File: config.mk
export PLATFORM = asap7
export DESIGN_NAME = ir_feed
export DESIGN_NICKNAME = d
export VERILOG_FILES = /design/src/rtl/cpu_pkg.sv /design/src/rtl/op_len_decode.sv /design/src/rtl/ir_feed.sv
export SDC_FILE = /design/constraint.sdc
export NUM_CORES = 1
export LEC_CHECK = 0
export BUFFER_PORTS_ARGS = -buffer_cell BUFx2_ASAP7_75t_R
export CAP_MARGIN = 20
export CELL_PAD_IN_SITES_DETAIL_PLACEMENT = 1
export CELL_PAD_IN_SITES_GLOBAL_PLACEMENT = 1
export CORE_MARGIN = 2
export CORE_UTILIZATION = 30
export CORNER = BC
export DETAILED_ROUTE_END_ITERATION = 7
export PLACE_DENSITY_LB_ADDON = 0.1
export SKIP_CTS_REPAIR_TIMING = 1
export SYNTH_ARGS = -nofsm -noshare
export SYNTH_HDL_FRONTEND = slang
export SYNTH_SLANG_ARGS = --single-unit
export TNS_END_PERCENT = 10
File: constraint.sdc
# times in ps, capacitances in fF
create_clock -name clk -period 420 [get_ports clk]
set_input_delay 42 -clock clk [delete_from_list [all_inputs] [get_ports clk]]
set_output_delay 42 -clock clk [all_outputs]
set_load 2 [all_outputs]
File: src/rtl/cpu_pkg.sv
// Shared CPU front-end types: instruction length encoding and fetch FSM states.
package cpu_pkg;

  typedef logic [1:0] op_len_t;

  localparam op_len_t OP_LEN_1 = 2'd1;
  localparam op_len_t OP_LEN_2 = 2'd2;
  localparam op_len_t OP_LEN_3 = 2'd3;

  localparam logic [7:0] INT_IR_NATIVE_HI = 8'h00;

  typedef enum logic {
    FETCH_RUN  = 1'b0,
    FETCH_DROP = 1'b1
  } fetch_state_t;

endpackage

File: src/rtl/op_len_decode.sv
// 6502/65C02 instruction length from the opcode byte (1..3 bytes), combinational.
module op_len_decode
  import cpu_pkg::*;
(
  input  logic [7:0] i_opcode,
  output op_len_t    o_len
);

  always_comb begin
    o_len = OP_LEN_2;
    if (i_opcode[3:2] == 2'b11 || i_opcode[4:0] == 5'b11001 || i_opcode == 8'h20) begin
      o_len = OP_LEN_3;
    end else if (i_opcode[3:0] == 4'h8 || i_opcode[3:0] == 4'hA ||
                 i_opcode[3:0] == 4'h3 || i_opcode[3:0] == 4'hB ||
                 i_opcode == 8'h40 || i_opcode == 8'h60) begin
      o_len = OP_LEN_1;
    end
  end

endmodule

File: src/rtl/ir_feed.sv
// Instruction feed: byte prefetch FIFO, instruction assembly into IR/K words,
// and sequencer interrupt-word injection ahead of decode.
module ir_feed
  import cpu_pkg::*;
#(
  parameter int unsigned FIFO_DEPTH = 4,
  parameter logic [15:0] RESET_PC   = 16'h0000
) (
  input  logic        clk,
  input  logic        a_rst,
  output logic        mem_req,
  output logic [15:0] mem_addr,
  input  logic        mem_ack,
  input  logic [7:0]  mem_data,
  input  logic        pc_load,
  input  logic [15:0] pc_new,
  input  logic        hold_fetch,
  input  logic        replace_ir,
  input  logic        replace_k,
  input  logic [15:0] int_ir,
  input  logic [15:0] int_k,
  output logic        feed_valid,
  output logic [15:0] feed_ir,
  output logic [15:0] feed_k,
  output logic [15:0] feed_pc,
  input  logic        feed_ready,
  output logic        feed_ack
);

  localparam int unsigned PW = $clog2(FIFO_DEPTH);
  typedef logic [PW-1:0] ptr_t;
  typedef logic [PW:0]   cnt_t;

  logic [7:0]   r_fifo [FIFO_DEPTH];
  ptr_t         r_rd_ptr, r_wr_ptr;
  cnt_t         r_count;
  fetch_state_t r_state, w_state_nxt;
  logic         r_mem_req;
  logic [15:0]  r_mem_addr, r_redirect, r_head_pc;
  logic         r_feed_valid;
  logic [15:0]  r_feed_ir, r_feed_k, r_feed_pc;

  logic [7:0]   w_b0, w_b1, w_b2;
  op_len_t      w_len;
  logic         w_push, w_load, w_ack;

  assign w_b0 = r_fifo[r_rd_ptr];
  assign w_b1 = r_fifo[r_rd_ptr + ptr_t'(1)];
  assign w_b2 = r_fifo[r_rd_ptr + ptr_t'(2)];

  op_len_decode u_len (
    .i_opcode (w_b0),
    .o_len    (w_len)
  );

  assign w_ack  = r_feed_valid & feed_ready & ~pc_load;
  assign w_push = (r_state == FETCH_RUN) && r_mem_req && mem_ack && !pc_load;
  assign w_load = !hold_fetch && !replace_ir && !pc_load &&
                  (r_count >= cnt_t'(w_len)) && (!r_feed_valid || w_ack);

  always_ff @(posedge clk or negedge a_rst) begin
    if (!a_rst) r_state <= FETCH_RUN;
    else        r_state <= w_state_nxt;
  end

  always_comb begin
    w_state_nxt = r_state;
    unique case (r_state)
      FETCH_RUN:  if (pc_load && r_mem_req && !mem_ack) w_state_nxt = FETCH_DROP;
      FETCH_DROP: if (mem_ack) w_state_nxt = FETCH_RUN;
    endcase
  end

  // A redirect never moves the address of an in-flight request; the target
  // is parked in r_redirect until the stale byte has been retired.
  always_ff @(posedge clk or negedge a_rst) begin
    if (!a_rst) begin
      r_mem_req  <= 1'b0;
      r_mem_addr <= RESET_PC;
      r_redirect <= RESET_PC;
    end else begin
      unique case (r_state)
        FETCH_RUN: begin
          if (pc_load) begin
            if (r_mem_req && !mem_ack) begin
              r_redirect <= pc_new;
            end else begin
              r_mem_addr <= pc_new;
              r_mem_req  <= 1'b1;
            end
          end else if (r_mem_req) begin
            if (mem_ack) begin
              r_mem_req  <= 1'b0;
              r_mem_addr <= r_mem_addr + 16'd1;
            end
          end else begin
            r_mem_req <= (r_count < cnt_t'(FIFO_DEPTH));
          end
        end
        FETCH_DROP: begin
          if (mem_ack) begin
            r_mem_req  <= 1'b0;
            r_mem_addr <= pc_load ? pc_new : r_redirect;
          end else if (pc_load) begin
            r_redirect <= pc_new;
          end
        end
      endcase
    end
  end

  always_ff @(posedge clk) begin
    if (w_push) r_fifo[r_wr_ptr] <= mem_data;
  end

  always_ff @(posedge clk or negedge a_rst) begin
    if (!a_rst) begin
      r_rd_ptr <= '0;
      r_wr_ptr <= '0;
      r_count  <= '0;
    end else if (pc_load) begin
      r_rd_ptr <= '0;
      r_wr_ptr <= '0;
      r_count  <= '0;
    end else begin
      if (w_push) r_wr_ptr <= r_wr_ptr + ptr_t'(1);
      if (w_load) r_rd_ptr <= r_rd_ptr + ptr_t'(w_len);
      r_count <= r_count + (w_push ? cnt_t'(1) : '0) - (w_load ? cnt_t'(w_len) : '0);
    end
  end

  // Injection takes priority over both the redirect clear and a native load.
  always_ff @(posedge clk or negedge a_rst) begin
    if (!a_rst) begin
      r_head_pc    <= RESET_PC;
      r_feed_valid <= 1'b0;
      r_feed_ir    <= '0;
      r_feed_k     <= '0;
      r_feed_pc    <= '0;
    end else begin
      if (pc_load)     r_head_pc <= pc_new;
      else if (w_load) r_head_pc <= r_head_pc + {14'd0, w_len};

      if (replace_ir) begin
        r_feed_valid <= 1'b1;
        r_feed_ir    <= int_ir;
        r_feed_pc    <= pc_load ? pc_new : r_head_pc;
        if (replace_k) r_feed_k <= int_k;
      end else if (pc_load) begin
        r_feed_valid <= 1'b0;
      end else if (w_load) begin
        r_feed_valid <= 1'b1;
        r_feed_ir    <= {INT_IR_NATIVE_HI, w_b0};
        r_feed_pc    <= r_head_pc;
        unique case (w_len)
          OP_LEN_3: r_feed_k <= {w_b2, w_b1};
          OP_LEN_2: r_feed_k <= {8'h00, w_b1};
          default:  r_feed_k <= '0;
        endcase
      end else if (w_ack) begin
        r_feed_valid <= 1'b0;
      end
    end
  end

  assign mem_req    = r_mem_req;
  assign mem_addr   = r_mem_addr;
  assign feed_valid = r_feed_valid;
  assign feed_ir    = r_feed_ir;
  assign feed_k     = r_feed_k;
  assign feed_pc    = r_feed_pc;
  assign feed_ack   = w_ack;

endmodule

==> results of run 1 <==
[final cells by class]
type	instances	area, sq um	area share, %
clock inverter	9	0.612	0.420
sequential	138	49.5	34.0
multi-input combinational	589	62.8	43.0
inverter	114	5.03	3.45
timing repair buffer	193	14.6	9.98
tap	148	4.32	2.96
tie	106	4.64	3.18
clock buffer	23	4.42	3.03
[worst reg2reg max path, stage by stage (launching register included)]
cell	delay [ps]
DFFASRHQNx1	50
BUFx6f	27
NAND2x1	25
OA211x2	34
OR4x1	33
OR4x1	34
AO21x1	22
AND4x1	25
OR4x1	37
AO21x1	24
FAx1	20
XNOR2x2	29
XNOR2x2	20
AND2x2	14
[cells by family after synthesis]
logic type | synth area share, %
AOI/OAI and AO/OA | 31.8
and+or+nand+nor | 18.1
buffers and inverters | 8.13
DFF | 40.5
xor gates and xnor gates | 1.05
adders and majority gates | 0.334
other | 0.0358
[worst max path at each step]
| stage | startpoint | to | slack [ps] |
|---|---|---|---|
| after CTS | r_rd_ptr[1]$_DFFE_PN0P_ | r_count[2]$_DFF_PN0_ | 16 |
| after global routing | r_rd_ptr[1]$_DFFE_PN0P_ | r_count[2]$_DFF_PN0_ | 0.5 |
| final | r_rd_ptr[1]$_DFFE_PN0P_ | r_count[2]$_DFF_PN0_ | 12 |
| after detailed placement | r_rd_ptr[1]$_DFFE_PN0P_ | r_count[2]$_DFF_PN0_ | 22 |
| after global placement | r_rd_ptr[1]$_DFFE_PN0P_ | r_count[2]$_DFF_PN0_ | 22 |
| after floorplan | r_rd_ptr[1]$_DFFE_PN0P_ | r_count[2]$_DFF_PN0_ | 48 |
[layer usage]
layer,routed length [um],vias to the layer above,global-route usage (%)
M7,0,-,0
M4,212,90,2.07
M1,-,3553,-
M6,0,0,0
M3,1470,363,12.0
M5,147,0,2.65
M2,1730,5501,18.9
[Yosys cell counts, types with 22 or more instances]
cell type,count
NOR2x1,62
OR3x1,24
DFFASRHQNx1,106
DFFHQNx1,32
AO21x1,108
NAND2x1,71
INVx1,112
OAI21x1,22
BUFx2,49
OA211x2,55
AOI21x1,27
AND2x2,27
OA21x2,46
[per-stage QoR]
stage	util, %	cell area, sq um	worst slack (ps)	hold slack [ps]
after global placement	34.2	137	22.0	39.3
after CTS	35.5	142	16.1	-12.9
after detailed placement	34.2	137	22.1	39.5
final	36.3	146	12.0	0.0706
after global routing	36.3	146	0.462	0.192
after floorplan	-	127	47.7	25.1
[registers in the layout, summed over array words and instances (netlist names)]
register	flops
feed_valid	1
r_count	3
r_rd_ptr	2
mem_addr	16
feed_ir	16
feed_k	16
mem_req	1
r_state	1
r_fifo	32
feed_pc	16
r_wr_ptr	2
r_head_pc	16
r_redirect	16
[power by group through the flow]
stage | logic (W) | clock network (W) | registers [W]
finish | 0.000986 | 0.000510 | 0.000820
global route | 0.00104 | 0.000537 | 0.000832
global placement | 0.000978 | 0 | 0.000834
floorplan | 0.000802 | 0 | 0.000796
CTS | 0.000988 | 0.000521 | 0.000822
detailed placement | 0.000985 | 0 | 0.000832
==> flow_metrics.tcl, run 1 <==
set metrics [dict create \
    power.total_w 0.00232 \
    cp-end-kind "register" \
    yosys.area.top_type "DFFASRHQNx1" \
    synth_ff_type "DFFASRHQNx1" \
    synth_cell_types 44 \
    io_pins 131 \
    status "complete, no violations" \
    tritoncts "done" \
    rows 74 \
    cp_top_family "simple AND/OR/NAND/NOR gates" \
    worst_skew_pair.late_latency_ps 65 \
    drive_gt1_share_pct 34.1 \
    setup_violations 0 \
    wl_um 3570 \
    synth_area_sq_um 122 \
    path_class "reg2reg" \
    grt_pass1_vias 8355 \
    power_frac_clock_pct 22.0 \
    reg2reg_slack_ps 12 \
    ant_nets 0 \
    grt_max_degree 47 \
    yosysTopAreaCellShare_pct 32.9 \
    drv_cap 0 \
    power_leakage_nw 72.8 \
    wire_per_inst_um 2.70 \
    cts.sinks 138 \
    placed_cells 1242 \
    cpMostUsedCell "OR4x1" \
    final_common_cell "BUFx2" \
    slowest_delay_ps 50 \
    cp_max_fo 46 \
    finalCritPeriodShare_pct 97.1 \
    die-area_sq_um 585 \
    drc 0 \
    ys_ff_latch 138 \
    synth.avg_cell_area_sq_um 0.136 \
    vias 9507 \
    clockBufferDepth 2 \
    start_kind "register" \
    reg2reg_from "r_rd_ptr[1]$_DFFE_PN0P_" \
    period_minus_slack_ps 408 \
    final_nets 1225 \
    fin_skew_ps 3.90 \
    intPower_w 0.00145 \
    diodes 0 \
    dp_hpwl_um 2670 \
    cts-root-buf "BUFx4" \
    yosysSeqAreaShare_pct 40.5 \
    die_w_um 24.2 \
    final_cell_mix "BUFx2 (178), INVx1 (112), AO21x1 (108), DFFASRHQNx1 (106), TIEHIx1 (106)" \
    fin_setup_tns_ps 0 \
    p_comb_share_pct 42.6 \
    cts_made_buffers 17 \
    vias_per_cell 7.20 \
    path_clk_slew_ps 12 \
    hold_violations 0 \
    grt_pass1_wl_um 5210 \
    cp_slowest_cell "DFFASRHQNx1" \
    nFillCells 2424 \
    r2r_end "r_count[2]$_DFF_PN0_" \
    initial_core_util_pct 30.5 \
    pwr-share-seq_pct 35.4 \
    drtIter0Drc 255 \
    max_freq_mhz 2450 \
    htreeDepth 4 \
    r2r_cells 13 \
    syn_to_final_growth_pct 19.3 \
    track_usage_pct 7.22 \
    port_buffers 130 \
    critical_path.cell_chain "BUFx6f > NAND2x1 > OA211x2 > OR4x1 > OR4x1 > AO21x1 > AND4x1 > OR4x1 > AO21x1 > FAx1 > XNOR2x2 > XNOR2x2 > AND2x2" \
    design.core.area_sq_um 401 \
    yosysWarnings 1 \
    die_h_um 24.2 \
    gp_congestion 0.542 \
    globalRouteOverflowTotal 0 \
    hp-class "in2async" \
    netSwitchingPower_w 0.000863 \
    instances_no_fill 1320 \
    cp.required_ps 470 \
    grt_setup_unrepaired "no" \
    cp.depth 13 \
    switching_share_pct 37.3 \
    synthArstFlopShare_pct 76.8 \
    synth_cells 902 \
    tightest_slew_ps 153 \
    yosys-top-cells-area "DFFASRHQNx1 (33%), AO21x1 (7.7%), DFFHQNx1 (7.6%)" \
    power_density_mw_per_mm2 15900 \
    slew_viol_final 0 \
    critPathBufInv 1 \
    vdd_drop_max_mv 3.65 \
    dr.pass1.iters 4 \
    cp.arrival_ps 458 \
    maxSlewHeadroom_pct 52.2 \
]
(Power assumes the default switching activity.)
==> run 2, diff against run 1 <==
--- a/config.mk
+++ b/config.mk
@@ -5,6 +5,7 @@
 export SDC_FILE = /design/constraint.sdc
 export NUM_CORES = 1
 export LEC_CHECK = 0
+export ABC_AREA = 1
 export BUFFER_PORTS_ARGS = -buffer_cell BUFx2_ASAP7_75t_R
 export CAP_MARGIN = 20
 export CELL_PAD_IN_SITES_DETAIL_PLACEMENT = 1
@@ -15,6 +16,7 @@
 export DETAILED_ROUTE_END_ITERATION = 7
 export PLACE_DENSITY_LB_ADDON = 0.1
 export SKIP_CTS_REPAIR_TIMING = 1
+export SLEW_MARGIN = 20
 export SYNTH_ARGS = -nofsm -noshare
 export SYNTH_HDL_FRONTEND = slang
 export SYNTH_SLANG_ARGS = --single-unit
==> flow_metrics.tcl, run 2 <==
set metrics [dict create \
    die_h_um 24.1 \
    fin_util_pct 37.0 \
    largest_reg_flops 32 \
    diodes 0 \
    grt_max_degree 53 \
    cp.arrival_ps 450 \
    cp-end-kind "register" \
    synth_ff_type "DFFASRHQNx1" \
    netSwitchingPower_w 0.000945 \
    grt_setup_unrepaired "no" \
    clockBufferDepth 2 \
    synth_cell_types 34 \
    synthArstFlopShare_pct 76.8 \
    grt_pass1_wl_um 4960 \
    drc 0 \
    tightest_slew_ps 124 \
    wl_um 3310 \
    cts.sinks 138 \
    status "complete, no violations" \
    yosysWarnings 1 \
    yosys.area.top_type "DFFASRHQNx1" \
    port_buffers 130 \
    cts_made_buffers 17 \
    drt-m2-wl_um 1430 \
    design.core.area_sq_um 395 \
    power_density_mw_per_mm2 16100 \
    path_class "reg2reg" \
    cp_top_family "buffers and inverters" \
    synth_area_sq_um 122 \
    fin_setup_tns_ps 0 \
    multiInputGateArea_sq_um 62.1 \
    wl_m3_um 1560 \
    ys_ff_latch 138 \
    cp.depth 18 \
    synth.avg_cell_area_sq_um 0.129 \
    regArea_sq_um 49.5 \
    die-area_sq_um 583 \
    period_minus_slack_ps 402 \
    power.total_w 0.00235 \
    final_nets 1281 \
    cts-root-buf "BUFx4" \
    io_pins 131 \
    yosys-top-cells-area "DFFASRHQNx1 (33%), AO21x1 (11%), NOR2x1 (10%)" \
    finalCritPeriodShare_pct 95.8 \
    start_kind "register" \
    dp_hpwl_um 2550 \
    vias_per_cell 6.58 \
    power_leakage_nw 71.5 \
    initial_core_util_pct 30.8 \
    slowest_delay_ps 43 \
    dr.pass1.iters 4 \
    instances_no_fill 1374 \
    nFillCells 2478 \
    drv_cap 0 \
    reg2reg_from "r_rd_ptr[0]$_DFFE_PN0P_" \
    cp_max_fo 21 \
    globalRouteOverflowTotal 0 \
    max_freq_mhz 2490 \
    vdd_drop_max_mv 4.13 \
    hp-class "in2async" \
    final_common_cell "BUFx2" \
    switching_share_pct 40.2 \
    cp.required_ps 468 \
    slew_viol_final 0 \
    tritoncts "done" \
    yosysTopAreaCellShare_pct 33.0 \
    pwr-share-seq_pct 33.7 \
    p_comb_share_pct 44.6 \
    intPower_w 0.00141 \
    vias 9036 \
    ant_nets 0 \
    path_clk_slew_ps 12 \
    maxSlewHeadroom_pct 61.4 \
    yosysSeqAreaShare_pct 40.7 \
    wl_m4_um 195 \
    regMostFlops "r_fifo" \
    htreeDepth 4 \
    setup_violations 0 \
    cp_slowest_cell "DFFASRHQNx1" \
    syn_to_final_growth_pct 20.0 \
    worst_skew_pair.late_latency_ps 64 \
    rows 73 \
    drtIter0Drc 149 \
    r2r_cells 18 \
    startpoint "r_rd_ptr[0]$_DFFE_PN0P_" \
    yosys-top-cells-count "AO21x1 (147), NOR2x1 (145), INVx1 (135), DFFASRHQNx1 (106), NAND2x1 (70)" \
    critPathBufInv 6 \
    fin_skew_ps 4.40 \
    power_frac_clock_pct 21.7 \
    yosysMostFrequentCell "AO21x1" \
    drive_gt1_share_pct 27.1 \
    die_w_um 24.1 \
    hold_violations 0 \
    track_usage_pct 6.79 \
    synth_cells 945 \
    critical_path.cell_chain "BUFx3 > INVx4 > NAND2x1 > AOI21x1 > NOR2x2 > NOR2x2 > INVx1 > NAND2x1 > OAI21x1 > NOR2x1 > INVx1 > NAND2x1 > AOI21x1 > BUFx3 > NOR2x1 > INVx1 > OA21x2 > OAI21x1" \
    wire_per_inst_um 2.41 \
    gp_congestion 0.556 \
    placed_cells 1295 \
    final_cell_mix "BUFx2 (177), AO21x1 (147), NOR2x1 (145), INVx1 (135)" \
    grt_pass1_vias 8377 \
]
==> run 2: stage by stage <==
step	hold WS [ps]	cell area, sq um	setup slack (ps)
after floorplan	25.1	126	44.9
after global placement	39.4	138	25.4
after detailed placement	39.5	138	22.0
after CTS	-13.6	143	17.9
after global routing	0.0365	146	0.678
final	2.46	146	17.8
==> run 2: worst paths after layout <==
path / endpoint / slack [ps]
setup / recovery: r_head_pc[9]$_DFFE_PN0P_ / 18
hold / removal: feed_pc[9]$_DFFE_PN0P_ / 2
setup reg to reg: r_head_pc[9]$_DFFE_PN0P_ / 18
hold reg to reg: feed_k[6]$_DFFE_PN0P_ / 39
max in group asynchronous: feed_ir[5]$_DFFE_PN0P_ / 324
min in group clk: r_redirect[6]$_DFFE_PN0P_ / 4
==> run 2: per-layer routing <==
metal,share of wire [%],GRT usage (%),up-vias
M6,0,0,0
M4,5.9,2.48,88
M5,3.7,1.78,0
M7,0,0,-
M1,-,-,3518
M2,43,15.5,5123
M3,47,13.4,307
==> run 2: area by class of cell <==
class / count / share of cell area (%)
Inverter: 138 / 4.18
Clock inverter: 13 / 0.669
Clock buffer: 19 / 2.77
Timing Repair Buffer: 193 / 9.88
Sequential cell: 138 / 33.9
Tap cell: 146 / 2.92
Tie cell: 106 / 3.18
Multi-Input combinational cell: 621 / 42.5
==> run 2: logic make-up after synthesis <==
logic type,synth area share [%]
xor+xnor,1.71
buf+inv,8.26
flops,40.7
compound gates,27.3
fa+ha+maj,0.336
simple gates,21.6
other cells,0.0360
==> run 2: worst reg2reg max path, delay by kind of cell (launching register included) <==
family                 cells  stage delay (ps)
buffers and inverters      6              144
and+or+nand+nor            7              122
AOI/OAI and AO/OA          5               77
DFF                        1               43
==> run 2: power by group through the flow <==
stage / Sequential, W / Clock [W] / Combinational [W]
floorplan: 0.000776 / 0 / 0.000876
global placement: 0.000805 / 0 / 0.00105
detailed placement: 0.000805 / 0 / 0.00105
CTS: 0.000794 / 0.000518 / 0.00105
global route: 0.000804 / 0.000535 / 0.00111
finish: 0.000792 / 0.000510 / 0.00105
==> run 3, diff against run 2 <==
--- a/config.mk
+++ b/config.mk
@@ -6,7 +6,6 @@
 export NUM_CORES = 1
 export LEC_CHECK = 0
 export ABC_AREA = 1
-export BUFFER_PORTS_ARGS = -buffer_cell BUFx2_ASAP7_75t_R
 export CAP_MARGIN = 20
 export CELL_PAD_IN_SITES_DETAIL_PLACEMENT = 1
 export CELL_PAD_IN_SITES_GLOBAL_PLACEMENT = 1
@@ -14,6 +13,7 @@
 export CORE_UTILIZATION = 30
 export CORNER = BC
 export DETAILED_ROUTE_END_ITERATION = 7
+export DONT_BUFFER_PORTS = 1
 export PLACE_DENSITY_LB_ADDON = 0.1
 export SKIP_CTS_REPAIR_TIMING = 1
 export SLEW_MARGIN = 20
==> flow_metrics.tcl, run 3 (synthesis gave the netlist of run 2 again) <==
set metrics [dict create \
    fin_setup_tns_ps 0 \
    grt_setup_unrepaired "no" \
    status "complete, but fails checks" \
    slew_viol_final 0 \
    nFillCells 2372 \
    instances_no_fill 1314 \
    whs_endpoint "feed_k[9]$_DFFE_PN0P_" \
    r2r_end "feed_pc[11]$_DFFE_PN0P_" \
    power.total_w 0.00234 \
    vdd_drop_max_mv 3.72 \
    r2r_cells 17 \
    cp.required_ps 468 \
    wire_per_inst_um 2.54 \
    path_class "reg2reg" \
    dr.pass1.iters 4 \
    max_freq_mhz 2520 \
    maxSlewHeadroom_pct 47.0 \
    placed_cells 1161 \
    switching_share_pct 39.0 \
    dp_hpwl_um 2490 \
    vias_per_cell 6.69 \
    htreeDepth 4 \
    grt_pass1_vias 7682 \
    grt_max_degree 107 \
    period_minus_slack_ps 397 \
    final_cell_mix "AO21x1 (147), NOR2x1 (145), INVx1 (135), BUFx2 (125)" \
    die-area_sq_um 583 \
    finalCritPeriodShare_pct 94.5 \
    cts_made_buffers 17 \
    start_kind "register" \
    worst_skew_pair.late_latency_ps 64 \
    drc 0 \
    drive_gt1_share_pct 23.4 \
    vias 8793 \
    ant_nets 0 \
    syn_to_final_growth_pct 16.8 \
    io_pins 131 \
    final_nets 1222 \
    initial_core_util_pct 30.8 \
    path_clk_slew_ps 12 \
    fin_skew_ps 4.84 \
    hold_violations 1 \
    drv_cap 0 \
    gp_congestion 0.555 \
    globalRouteOverflowTotal 0 \
    diodes 0 \
    rows 73 \
    wl_um 3340 \
    track_usage_pct 6.70 \
    design.core.area_sq_um 395 \
    clockBufferDepth 2 \
    die_w_um 24.1 \
    tightest_slew_ps 170 \
    cp_max_fo 33 \
    pwr-share-seq_pct 33.9 \
    reg2reg_from "r_rd_ptr[0]$_DFFE_PN0P_" \
    power_leakage_nw 69.7 \
    min-delay-start "replace_ir" \
    port_buffers 0 \
    hp-class "in2reg" \
    violations "hold timing" \
    cp.arrival_ps 445 \
    hold_ws_ps -0.269 \
    p_comb_share_pct 43.3 \
    tritoncts "done" \
    holdPathStages 3 \
    cts-root-buf "BUFx4" \
    regMostFlops "r_fifo" \
    largest_reg_flops 32 \
    cts.sinks 138 \
    intPower_w 0.00143 \
    die_h_um 24.1 \
    final_common_cell "AO21x1" \
    drtIter0Drc 162 \
    power_density_mw_per_mm2 16500 \
    reg2reg_slack_ps 23 \
    netSwitchingPower_w 0.000913 \
    power_frac_clock_pct 22.8 \
    grt_pass1_wl_um 4810 \
    cp-end-kind "register" \
    setup_violations 0 \
]
run 3: cell count changes in the layout (fill, tap and decap cells not counted), sizes merged:
cell,previous run,this run
INV,151,142
BUF,212,161
run 3: per-layer routing:
metal | share of wire [%] | global-route usage, % | routed length, um | up-vias
M1 | - | - | - | 3399
M2 | 43 | 14.8 | 1440 | 5007
M3 | 47 | 12.6 | 1590 | 294
M4 | 6.2 | 3.17 | 208 | 93
M5 | 3.4 | 2.40 | 112 | 0
M6 | 0 | 0 | 0 | 0
M7 | 0 | 0 | 0 | -
run 3: cell type report:
type / instances / area (sq um) / area share, %
Multi-Input combinational cell: 621 / 62.1 / 43.7
Sequential cell: 138 / 49.5 / 34.8
Timing Repair Buffer: 134 / 10.2 / 7.19
Inverter: 138 / 6.11 / 4.30
Clock buffer: 27 / 5.00 / 3.52
Tie cell: 106 / 4.64 / 3.26
Tap cell: 146 / 4.26 / 3.00
Clock inverter: 4 / 0.306 / 0.215
run 3: critical path: stages, from the launching register on:
cell and delay, ps:
DFFASRHQNx1 58, BUFx3 29, NAND2x1 19, AOI21x1 12
NOR2x1 20, NOR2x2 15, INVx1 10, NAND2x1 11
INVx2 9, NOR2x2 19, NAND2x2 23, AOI21x1 11
OAI21x1 13, BUFx3 26, NAND2x2 10, BUFx3 24
NOR2x1 18, AO21x1 14
run 3: power by group through the flow:
stage	Combinational [W]	Sequential (W)	Clock (W)
2_1_floorplan	0.000876	0.000776	0
3_3_place_gp	0.000954	0.000805	0
3_5_place_dp	0.000955	0.000805	0
4_1_cts	0.000957	0.000795	0.000547
5_1_grt	0.00108	0.000806	0.000560
6_report	0.00101	0.000793	0.000534
run 3: how the worst max path moves through the flow:
stage | start | end | slack, ps
after CTS | r_rd_ptr[0]$_DFFE_PN0P_ | r_count[2]$_DFF_PN0_ | 30
after global routing | r_rd_ptr[0]$_DFFE_PN0P_ | feed_pc[11]$_DFFE_PN0P_ | 6
after floorplan | r_rd_ptr[0]$_DFFE_PN0P_ | r_count[2]$_DFF_PN0_ | 45
final | r_rd_ptr[0]$_DFFE_PN0P_ | feed_pc[11]$_DFFE_PN0P_ | 23
after detailed placement | r_rd_ptr[0]$_DFFE_PN0P_ | r_count[2]$_DFF_PN0_ | 35
after global placement | r_rd_ptr[0]$_DFFE_PN0P_ | r_count[2]$_DFF_PN0_ | 38
run 3: through the flow:
step	hold slack, ps	util (%)	area [sq um]	worst slack [ps]
floorplan	25.1	-	126	44.9
global placement	33.0	32.4	128	38.2
detailed placement	33.0	32.4	128	34.8
CTS	-37.8	33.7	133	29.6
global route	-2.10	36.0	142	5.78
finish	-0.269	36.0	142	23.0
